File: src/rtl/fft_pass_sequencer_if.sv
// fft_pass_sequencer_if: controller, grid memory and FFT sink/source signals of one FFT pass
interface fft_pass_sequencer_if #(
  parameter int ADDR_WIDTH = 11
);
  logic                  start;
  logic [2:0]            dim_in;
  logic                  direction_in;
  logic                  busy;
  logic                  done;
  logic                  err_timeout;
  logic                  err_framing;
  logic [2:0]            dim;
  logic                  memRdEn;
  logic [ADDR_WIDTH-1:0] memRdAddr;
  logic                  memWen;
  logic [ADDR_WIDTH-1:0] memWrAddr;
  logic                  FFTsinkReady;
  logic                  FFTsinkValid;
  logic                  FFTsop;
  logic                  FFTeop;
  logic                  FFTdirection;
  logic                  FFTsourceValid;
  logic                  FFTsourceSop;
  logic                  FFTsourceEop;
  logic                  FFTsourceReady;
  modport master (
    output start, dim_in, direction_in, FFTsinkReady, FFTsourceValid, FFTsourceSop, FFTsourceEop,
    input  busy, done, err_timeout, err_framing, dim, memRdEn, memRdAddr, memWen, memWrAddr,
           FFTsinkValid, FFTsop, FFTeop, FFTdirection, FFTsourceReady
  );
  modport slave (
    input  start, dim_in, direction_in, FFTsinkReady, FFTsourceValid, FFTsourceSop, FFTsourceEop,
    output busy, done, err_timeout, err_framing, dim, memRdEn, memRdAddr, memWen, memWrAddr,
           FFTsinkValid, FFTsop, FFTeop, FFTdirection, FFTsourceReady
  );
endinterface

File: src/rtl/fft_pass_sequencer.sv
// fft_pass_sequencer: streams one FFT pass from grid memory to the FFT core and writes results back in place
module fft_pass_sequencer #(
  parameter int FRAME_LEN     = 32,
  parameter int NUM_FRAMES    = 32,
  parameter int ADDR_WIDTH    = 11,
  parameter int DRAIN_TIMEOUT = 256
) (
  input logic                clk,
  input logic                rst,
  fft_pass_sequencer_if.slave io
);
  localparam int TOTAL = FRAME_LEN * NUM_FRAMES;
  localparam int CW    = ADDR_WIDTH + 1;
  localparam int LW    = $clog2(FRAME_LEN);
  localparam int IW    = $clog2(DRAIN_TIMEOUT + 1);
  typedef enum logic [1:0] {IDLE, FEED, DRAIN, DONE} state_t;
  state_t          state_q, state_d;
  logic [CW-1:0]   rd_cnt_q, rd_cnt_d, wr_cnt_q, wr_cnt_d;
  logic [IW-1:0]   idle_cnt_q, idle_cnt_d;
  logic [2:0]      dim_q, dim_d;
  logic            dir_q, dir_d;
  logic            err_to_q, err_to_d, err_fr_q, err_fr_d;
  logic            sink_vld_q, sop_q, eop_q;
  logic            busy, active, rd, acc, wen, fr_bad;
  always_comb begin
    busy       = state_q != IDLE;
    active     = state_q == FEED || state_q == DRAIN;
    rd         = state_q == FEED && io.FFTsinkReady && rd_cnt_q < CW'(TOTAL);
    acc        = active && io.FFTsourceValid;
    wen        = acc && wr_cnt_q < CW'(TOTAL);
    // beats past the end of the pass count as framing faults too
    fr_bad     = !wen || io.FFTsourceSop != (wr_cnt_q[LW-1:0] == '0) ||
                 io.FFTsourceEop != (&wr_cnt_q[LW-1:0]);
    rd_cnt_d   = rd_cnt_q + CW'(rd);
    wr_cnt_d   = wr_cnt_q + CW'(wen);
    idle_cnt_d = (state_q == DRAIN && !acc) ? idle_cnt_q + 1'b1 : '0;
    dim_d      = dim_q;
    dir_d      = dir_q;
    err_to_d   = err_to_q;
    err_fr_d   = err_fr_q || (acc && fr_bad);
    state_d    = state_q;
    case (state_q)
      IDLE: if (io.start) begin
        state_d  = FEED;
        rd_cnt_d = '0;
        wr_cnt_d = '0;
        dim_d    = io.dim_in;
        dir_d    = io.direction_in;
        err_to_d = 1'b0;
        err_fr_d = 1'b0;
      end
      FEED: state_d = (rd && rd_cnt_q == CW'(TOTAL - 1)) ? DRAIN : FEED;
      // the final beat has priority over a coincident timeout
      DRAIN: if (wr_cnt_d == CW'(TOTAL)) state_d = DONE;
        else if (idle_cnt_q == IW'(DRAIN_TIMEOUT)) begin
          state_d  = IDLE;
          err_to_d = 1'b1;
        end
      default: state_d = IDLE;
    endcase
  end
  always_ff @(posedge clk) begin
    if (rst) begin
      state_q    <= IDLE;
      rd_cnt_q   <= '0;
      wr_cnt_q   <= '0;
      idle_cnt_q <= '0;
      dim_q      <= '0;
      dir_q      <= 1'b0;
      err_to_q   <= 1'b0;
      err_fr_q   <= 1'b0;
      sink_vld_q <= 1'b0;
      sop_q      <= 1'b0;
      eop_q      <= 1'b0;
    end else begin
      state_q    <= state_d;
      rd_cnt_q   <= rd_cnt_d;
      wr_cnt_q   <= wr_cnt_d;
      idle_cnt_q <= idle_cnt_d;
      dim_q      <= dim_d;
      dir_q      <= dir_d;
      err_to_q   <= err_to_d;
      err_fr_q   <= err_fr_d;
      sink_vld_q <= rd;
      sop_q      <= rd && rd_cnt_q[LW-1:0] == '0;
      eop_q      <= rd && (&rd_cnt_q[LW-1:0]);
    end
  end
  assign io.busy           = busy;
  assign io.done           = state_q == DONE;
  assign io.err_timeout    = err_to_q;
  assign io.err_framing    = err_fr_q;
  assign io.dim            = busy ? dim_q : 3'b000;
  assign io.memRdEn        = rd;
  assign io.memRdAddr      = rd ? rd_cnt_q[ADDR_WIDTH-1:0] : '0;
  assign io.memWen         = wen;
  assign io.memWrAddr      = wen ? wr_cnt_q[ADDR_WIDTH-1:0] : '0;
  assign io.FFTsinkValid   = sink_vld_q;
  assign io.FFTsop         = sop_q;
  assign io.FFTeop         = eop_q;
  assign io.FFTdirection   = busy && dir_q;
  assign io.FFTsourceReady = active;
endmodule

File: src/flat_wrapper.sv
// flat-port wrapper written by rule: the top's interface ports become plain ports
module fft_pass_sequencer_flat 
#(
  parameter int FRAME_LEN     = 32,
  parameter int NUM_FRAMES    = 32,
  parameter int ADDR_WIDTH    = 11,
  parameter int DRAIN_TIMEOUT = 256
)
  (clk, rst, io_start, io_dim_in, io_direction_in, io_FFTsinkReady, io_FFTsourceValid, io_FFTsourceSop, io_FFTsourceEop, io_busy, io_done, io_err_timeout, io_err_framing, io_dim, io_memRdEn, io_memRdAddr, io_memWen, io_memWrAddr, io_FFTsinkValid, io_FFTsop, io_FFTeop, io_FFTdirection, io_FFTsourceReady);
  fft_pass_sequencer_if #(.ADDR_WIDTH(ADDR_WIDTH)) io_i ();
  input logic clk;
  input logic rst;
  input wire logic [$bits(io_i.start)-1:0] io_start;
  input wire logic [$bits(io_i.dim_in)-1:0] io_dim_in;
  input wire logic [$bits(io_i.direction_in)-1:0] io_direction_in;
  input wire logic [$bits(io_i.FFTsinkReady)-1:0] io_FFTsinkReady;
  input wire logic [$bits(io_i.FFTsourceValid)-1:0] io_FFTsourceValid;
  input wire logic [$bits(io_i.FFTsourceSop)-1:0] io_FFTsourceSop;
  input wire logic [$bits(io_i.FFTsourceEop)-1:0] io_FFTsourceEop;
  output wire logic [$bits(io_i.busy)-1:0] io_busy;
  output wire logic [$bits(io_i.done)-1:0] io_done;
  output wire logic [$bits(io_i.err_timeout)-1:0] io_err_timeout;
  output wire logic [$bits(io_i.err_framing)-1:0] io_err_framing;
  output wire logic [$bits(io_i.dim)-1:0] io_dim;
  output wire logic [$bits(io_i.memRdEn)-1:0] io_memRdEn;
  output wire logic [$bits(io_i.memRdAddr)-1:0] io_memRdAddr;
  output wire logic [$bits(io_i.memWen)-1:0] io_memWen;
  output wire logic [$bits(io_i.memWrAddr)-1:0] io_memWrAddr;
  output wire logic [$bits(io_i.FFTsinkValid)-1:0] io_FFTsinkValid;
  output wire logic [$bits(io_i.FFTsop)-1:0] io_FFTsop;
  output wire logic [$bits(io_i.FFTeop)-1:0] io_FFTeop;
  output wire logic [$bits(io_i.FFTdirection)-1:0] io_FFTdirection;
  output wire logic [$bits(io_i.FFTsourceReady)-1:0] io_FFTsourceReady;
  assign io_i.start = io_start;
  assign io_i.dim_in = io_dim_in;
  assign io_i.direction_in = io_direction_in;
  assign io_i.FFTsinkReady = io_FFTsinkReady;
  assign io_i.FFTsourceValid = io_FFTsourceValid;
  assign io_i.FFTsourceSop = io_FFTsourceSop;
  assign io_i.FFTsourceEop = io_FFTsourceEop;
  assign io_busy = io_i.busy;
  assign io_done = io_i.done;
  assign io_err_timeout = io_i.err_timeout;
  assign io_err_framing = io_i.err_framing;
  assign io_dim = io_i.dim;
  assign io_memRdEn = io_i.memRdEn;
  assign io_memRdAddr = io_i.memRdAddr;
  assign io_memWen = io_i.memWen;
  assign io_memWrAddr = io_i.memWrAddr;
  assign io_FFTsinkValid = io_i.FFTsinkValid;
  assign io_FFTsop = io_i.FFTsop;
  assign io_FFTeop = io_i.FFTeop;
  assign io_FFTdirection = io_i.FFTdirection;
  assign io_FFTsourceReady = io_i.FFTsourceReady;
  fft_pass_sequencer #(.FRAME_LEN(FRAME_LEN), .NUM_FRAMES(NUM_FRAMES), .ADDR_WIDTH(ADDR_WIDTH), .DRAIN_TIMEOUT(DRAIN_TIMEOUT)) u_core (.clk(clk), .rst(rst), .io(io_i));
endmodule
File: config.mk
export PLATFORM = asap7
export DESIGN_NAME = fft_pass_sequencer_flat
export DESIGN_NICKNAME = d
export VERILOG_FILES = /design/src/rtl/fft_pass_sequencer_if.sv /design/src/rtl/fft_pass_sequencer.sv /design/src/flat_wrapper.sv
export SDC_FILE = /design/constraint.sdc
export NUM_CORES = 1
export LEC_CHECK = 0
export BUFFER_PORTS_ARGS = -buffer_cell BUFx4_ASAP7_75t_R
export CAP_MARGIN = 40
export CELL_PAD_IN_SITES_DETAIL_PLACEMENT = 1
export CELL_PAD_IN_SITES_GLOBAL_PLACEMENT = 1
export CORE_MARGIN = 1
export CORE_UTILIZATION = 44
export CORNER = WC
export DETAILED_ROUTE_END_ITERATION = 8
export PLACE_DENSITY_LB_ADDON = 0.1
export SYNTH_ARGS = -nofsm -noshare
export SYNTH_HDL_FRONTEND = slang
export SYNTH_SLANG_ARGS = --single-unit
File: constraint.sdc
# times in ps, capacitances in fF
create_clock -name clk -period 670 [get_ports clk]
set_input_delay 100.5 -clock clk [delete_from_list [all_inputs] [get_ports clk]]
set_output_delay 100.5 -clock clk [all_outputs]
set_load 5 [all_outputs]
==> flow_metrics.env, run 1 <==
export IMPL_cts_htree_levels=2
export IMPL_m3WireLength_microns=320
export IMPL_startpoint_type="flip-flop"
export IMPL_numCtsBuffers=5
export IMPL_combPwrFrac=0.116
export IMPL_slew_viol_final=0
export IMPL_fin_crit_sh=0.877
export IMPL_gr_usage_all_layers=0.0698
export IMPL_synth_top_area_frac=0.367
export IMPL_grt_pass1_wl_mm=1.10
export IMPL_hp_class="input pin to flip-flop"
export IMPL_crit_path_max_fanout=14
export IMPL_hold_viol_final=0
export IMPL_tns_ps=0
export IMPL_cts_root_buf="BUFx2"
export IMPL_p_sw_mw=0.0285
export IMPL_crit_type="flip-flop to output port"
export IMPL_fin_nets=322
export IMPL_syn_avg_cell_area_sq_um=0.126
export IMPL_layout_min_cycle_time_ps=587
export IMPL_cp_end_kind="output port"
export IMPL_arrival_ps=487
export IMPL_setup_viol=0
export IMPL_cts_tree="built"
export IMPL_die_w_microns=10.9
export IMPL_ys_seq_elements=44
export IMPL_clk_pin_slew_worst_paths_ps=68
export IMPL_maxCapViolations=0
export IMPL_crit_required_ps=570
export IMPL_r2r_start="u_core.state_q[1]"
export IMPL_postCtsSetupBuffers=0
export IMPL_synthTopCellsByArea="DFFHQNx1 37%, AND3x1 8.0%, NOR2x1 6.0%, NAND2x1 5.5%, AND2x2 4.0%"
export IMPL_worstReg2RegEnd="u_core.state_q[0]"
export IMPL_p_leak_nw=585
export IMPL_cp_slowest_cell="DFFHQNx1"
export IMPL_dp_hpwl_microns=514
export IMPL_post_cts_resized=0
export IMPL_ant_nets=0
export IMPL_grt_max_degree=22
export IMPL_final_layout_size_suffix_gt1_frac=0.343
export IMPL_status="finished, final reports clean"
export IMPL_drt_total_wl_microns=675
export IMPL_synth_top_area_cell="DFFHQNx1"
export IMPL_route_detailed_wl_per_inst_microns=1.80
export IMPL_die_h_microns=10.9
export IMPL_stdcell_area_sq_um=40.6
export IMPL_finClkSkew_ps=9.70
export IMPL_netlist_area_sq_um=34.9
export IMPL_gp_congestion=0.522
export IMPL_synthFlopType="DFFHQNx1"
export IMPL_reg2reg_slack_ps=124
export IMPL_seq_area_frac_synth=0.367
export IMPL_rsz0062_at_grt="no"
export IMPL_max_slew_margin_rel=0.612
export IMPL_crit_end="io_memWen"
export IMPL_seqPwrFrac=0.595
export IMPL_vias=2404
export IMPL_first_global_vias=2310
export IMPL_area_growth_synth_to_final_pct=16.2
export IMPL_min_delay_start="rst"
export IMPL_synthArstFlopShare=0
export IMPL_via_per_inst=6.39
export IMPL_max_stage_delay_ps=118
export IMPL_grt_remaining_overflow=0
export IMPL_die_area_sq_um=119
export IMPL_cp_cell_sequence="XNOR2x1, INVx2, NAND2x1, INVx1, BUFx4"
export IMPL_postLayoutCoreUtil=0.530
export IMPL_tightest_slew_ps=124
export IMPL_drc_errors=0
export IMPL_start_util=0.456
export IMPL_worst_ir_drop_vdd_v=0.000923
export IMPL_routedLengthm2_microns=303
export IMPL_synth_cell_type_count=32
export IMPL_route_m4_wl_microns=36
export IMPL_numClockSinks=44
export IMPL_cp_startpoint="u_core.state_q[1]"
export IMPL_num_rows=32
export IMPL_io_pins=47
export IMPL_synth_warnings=1
export IMPL_p_int_mw=0.0763
export IMPL_clockPowerShare=0.289
export IMPL_finalPower_mw=0.105
export IMPL_coreArea_sq_um=76.5
export IMPL_netSwitchingFraction=0.270
export IMPL_clock_latency_ps=84
export IMPL_synth_cells=277
export IMPL_drt_pass1_iter_count=2
export IMPL_reg2regPathDepth=7
export IMPL_n_antenna_cell=0
export IMPL_p_per_area_mw_per_mm2=2600
export IMPL_cts_hold_buf=0
export IMPL_io_buffer_count=44
export IMPL_clock_path_buffers=2
export IMPL_drt_iter0_markers=128
export IMPL_fmax_mhz=1700
export IMPL_placedInstanceArea_sq_um=39.9
export IMPL_final_cell_mix="44 x BUFx4, 44 x DFFHQNx1, 32 x AND3x1"
## worst max-delay path: cells and delay by family (launching register included)
| family | cells | cell delay (ps) |
|---|---|---|
| flip-flops | 1 | 118 |
| AND/OR/NAND/NOR | 1 | 70 |
| buffers and inverters | 3 | 145 |
| XOR/XNOR | 1 | 67 |
## synth_stat cells, types with 6 or more instances
| master | instances |
|---|---|
| AND2x2 | 16 |
| AND3x1 | 32 |
| AO21x1 | 8 |
| BUFx2 | 19 |
| DFFHQNx1 | 44 |
| INVx1 | 26 |
| NAND2x1 | 22 |
| NOR2x1 | 24 |
| OA211x2 | 6 |
| OR2x2 | 9 |
| OR3x1 | 8 |
| OR4x1 | 7 |
| OR5x1 | 7 |
| XNOR2x2 | 7 |
| XOR2x2 | 7 |
## power groups by stage
stage          combinational [mW]  sequential [mW]  clock, mW
2_1_floorplan             0.00987           0.0650          0
3_3_place_gp               0.0122           0.0653          0
3_5_place_dp               0.0122           0.0653          0
4_1_cts                    0.0123           0.0627     0.0311
5_1_grt                    0.0128           0.0628     0.0330
6_report                   0.0122           0.0627     0.0305
## worst min-delay path by stage
stage                                         to  slack (ps)  cells past startpoint
after global placement       u_core.rd_cnt_q[10]          80                      1
after detailed placement     u_core.rd_cnt_q[10]          81                      1
final                     u_core.io.FFTsinkValid          34                      2
after CTS                 u_core.io.FFTsinkValid          31                      2
after floorplan              u_core.rd_cnt_q[10]          78                      1
after global routing      u_core.io.FFTsinkValid          27                      2
## flip-flops by register name (all words and copies together), names as in the netlist
| register | flops |
|---|---|
| u_core.state_q | 2 |
| u_core.io.FFTeop | 1 |
| u_core.dir_q | 1 |
| u_core.io.FFTsinkValid | 1 |
| u_core.idle_cnt_q | 9 |
| u_core.io.err_framing | 1 |
| u_core.rd_cnt_q | 12 |
| u_core.wr_cnt_q | 12 |
| u_core.io.FFTsop | 1 |
| u_core.io.err_timeout | 1 |
| u_core.dim_q | 3 |
## logic make-up after synthesis
logic type	Yosys count	synth area share
xor+xnor	15	0.0693
flops	44	0.367
compound gates	31	0.103
simple gates	139	0.381
buf+inv	47	0.0781
other cells	1	0.00125
## routing by layer
layer / vias to the layer above / global-route usage / share of wire
M7: - / 0 / 0
M6: 0 / 0 / 0
M5: 0 / 0.0181 / 0.021
M4: 23 / 0.0241 / 0.053
M3: 86 / 0.133 / 0.47
M2: 1298 / 0.165 / 0.45
M1: 997 / - / -
## final cells by class
cell class                      count  area [sq um]
Fill cell                         532          35.9
Multi-Input combinational cell    185          19.3
Sequential cell                    44          12.8
Timing Repair Buffer               46          4.64
Tap cell                           64          1.87
Inverter                           27          1.20
Clock buffer                        6         0.481
Clock inverter                      2         0.175
Tie cell                            2        0.0875
## per-stage QoR
stage,instances,setup WS [ps],hold slack (ps)
finish,376,82.7,34.4
floorplan,278,165,77.5
CTS,376,80.5,31.2
detailed placement,368,134,81.4
global route,376,58.2,27.4
global placement,368,146,80.0
(Power assumes the default switching activity.)
==> run 2: changes to the inputs <==
--- a/config.mk
+++ b/config.mk
@@ -13,7 +13,8 @@
 export CORE_UTILIZATION = 44
 export CORNER = WC
 export DETAILED_ROUTE_END_ITERATION = 8
-export PLACE_DENSITY_LB_ADDON = 0.1
+export PLACE_DENSITY_LB_ADDON = 0.2
+export SETUP_SLACK_MARGIN = 50.0
 export SYNTH_ARGS = -nofsm -noshare
 export SYNTH_HDL_FRONTEND = slang
 export SYNTH_SLANG_ARGS = --single-unit
==> run 2 against run 1 <==
Compared with the run above: largest power group unchanged; critical path type unchanged; count of clock-buffer cells in the layout unchanged; final cell count down 0.27%; worst setup slack worse by 7.4 ps; critical path depth unchanged; final area down 0.14%.
==> flow_metrics.env, run 2 (synthesized netlist as in run 1, its figures left out) <==
export IMPL_status="finished, final reports clean"
export IMPL_numClockSinks=44
export IMPL_p_sw_mw=0.0283
export IMPL_final_layout_size_suffix_gt1_frac=0.344
export IMPL_final_cells=375
export IMPL_p_leak_nw=585
export IMPL_p_int_mw=0.0763
export IMPL_grt_max_degree=22
export IMPL_cts_root_buf="BUFx2"
export IMPL_drt_total_wl_microns=678
export IMPL_io_pins=47
export IMPL_die_h_microns=10.9
export IMPL_fin_nets=321
export IMPL_worst_ir_drop_vdd_v=0.00110
export IMPL_multiInputGateArea_sq_um=19.3
export IMPL_cts_tree="built"
export IMPL_fmax_mhz=1680
export IMPL_numCtsBuffers=5
export IMPL_netSwitchingFraction=0.269
export IMPL_via_per_inst=6.67
export IMPL_clk_pin_slew_worst_paths_ps=68
export IMPL_cts_hold_buf=0
export IMPL_grt_pass1_wl_mm=1.12
export IMPL_dp_hpwl_microns=527
export IMPL_rsz0062_at_grt="no"
export IMPL_drc_errors=0
export IMPL_fillers=535
export IMPL_seqPwrFrac=0.598
export IMPL_io_buffer_count=44
export IMPL_largest_registers="u_core.rd_cnt_q: 12 flops, u_core.wr_cnt_q: 12 flops, u_core.idle_cnt_q: 9 flops"
export IMPL_start_util=0.456
export IMPL_startpoint_type="flip-flop"
export IMPL_max_slew_margin_rel=0.598
export IMPL_dp_cells=367
export IMPL_ant_nets=0
export IMPL_layout_min_cycle_time_ps=595
export IMPL_clock_path_buffers=2
export IMPL_crit_path_max_fanout=14
export IMPL_placedInstanceArea_sq_um=39.9
export IMPL_slew_viol_final=0
export IMPL_cp_end_kind="output port"
export IMPL_combPwrFrac=0.114
export IMPL_maxCapViolations=0
export IMPL_gp_congestion=0.518
export IMPL_tightest_slew_ps=129
export IMPL_crit_type="flip-flop to output port"
export IMPL_arrival_ps=494
export IMPL_drt_pass1_iter_count=2
export IMPL_die_area_sq_um=119
export IMPL_first_global_vias=2459
export IMPL_gr_usage_all_layers=0.0707
export IMPL_p_per_area_mw_per_mm2=2590
export IMPL_num_rows=32
export IMPL_vias=2503
export IMPL_clock_latency_ps=84
export IMPL_hp_class="input pin to flip-flop"
export IMPL_coreArea_sq_um=76.5
export IMPL_area_growth_synth_to_final_pct=16.1
export IMPL_finClkSkew_ps=9.63
export IMPL_drt_iter0_markers=73
export IMPL_grt_remaining_overflow=0
export IMPL_setup_viol=0
export IMPL_die_w_microns=10.9
export IMPL_finalPower_mw=0.105
export IMPL_final_cell_mix="44 x BUFx4, 43 x DFFHQNx1, 32 x AND3x1"
export IMPL_cts_htree_levels=2
export IMPL_fin_crit_sh=0.888
export IMPL_stdcell_area_sq_um=40.5
export IMPL_hold_viol_final=0
export IMPL_dp_slack_ps=113
export IMPL_crit_required_ps=570
export IMPL_fin_ws_ps=75.3
export IMPL_route_detailed_wl_per_inst_microns=1.81
export IMPL_tns_ps=0
export IMPL_seq_area_sq_um=12.8
export IMPL_n_antenna_cell=0
export IMPL_clockPowerShare=0.288
export IMPL_mostFrequentLayoutCell="BUFx4"
## run 2: final timing paths
path / startpoint / endpoint / slack (ps) / cells after the start
worst min register to register: u_core.rd_cnt_q[10] / u_core.rd_cnt_q[10] / 79 / 1
worst min-delay path: rst / u_core.io.FFTsinkValid / 34 / 2
worst max register to register: u_core.state_q[0] / u_core.io.err_timeout / 113 / 7
worst max-delay path: u_core.state_q[0] / io_memWen / 75 / 5
## run 2: per-stage QoR
stage | hold slack [ps] | util
final | 33.6 | 0.530
after global placement | 80.3 | 0.521
after global routing | 27.0 | 0.530
after detailed placement | 81.0 | 0.521
after CTS | 31.6 | 0.530
after floorplan | 77.5 | -
## run 2: repair_timing
item	4_1_cts	5_1_grt
endpoints found under the setup margin	0	3
setup buffers	0	0
gates resized for setup	0	1
## run 2: cell type report
cell class | instances | share of cell area
Clock buffer | 6 | 0.0119
Clock inverter | 2 | 0.00432
Inverter | 27 | 0.0295
Multi-Input combinational cell | 185 | 0.477
Sequential cell | 44 | 0.317
Tap cell | 64 | 0.0460
Tie cell | 2 | 0.00216
Timing Repair Buffer | 45 | 0.113
## run 2: routing by layer
| metal | routed length [microns] | up-vias | global-route usage |
|---|---|---|---|
| M1 | - | 995 | - |
| M2 | 283 | 1371 | 0.156 |
| M3 | 335 | 106 | 0.142 |
| M4 | 34 | 31 | 0.0211 |
| M5 | 24 | 0 | 0.0240 |
| M6 | 0 | 0 | 0 |
| M7 | 0 | - | 0 |
## run 2: power groups by stage
stage	Sequential, mW	Combinational, mW	Clock [mW]
6_report	0.0629	0.0120	0.0303
5_1_grt	0.0631	0.0125	0.0328
4_1_cts	0.0629	0.0120	0.0310
3_3_place_gp	0.0655	0.0119	0
2_1_floorplan	0.0650	0.00987	0
3_5_place_dp	0.0655	0.0120	0
## run 2: worst max-delay path: stages (launching register included)
cell	delay [ps]
DFFHQNx2	133
XNOR2x1	59
INVx2	58
NAND2x1	71
INVx1	32
BUFx4	54
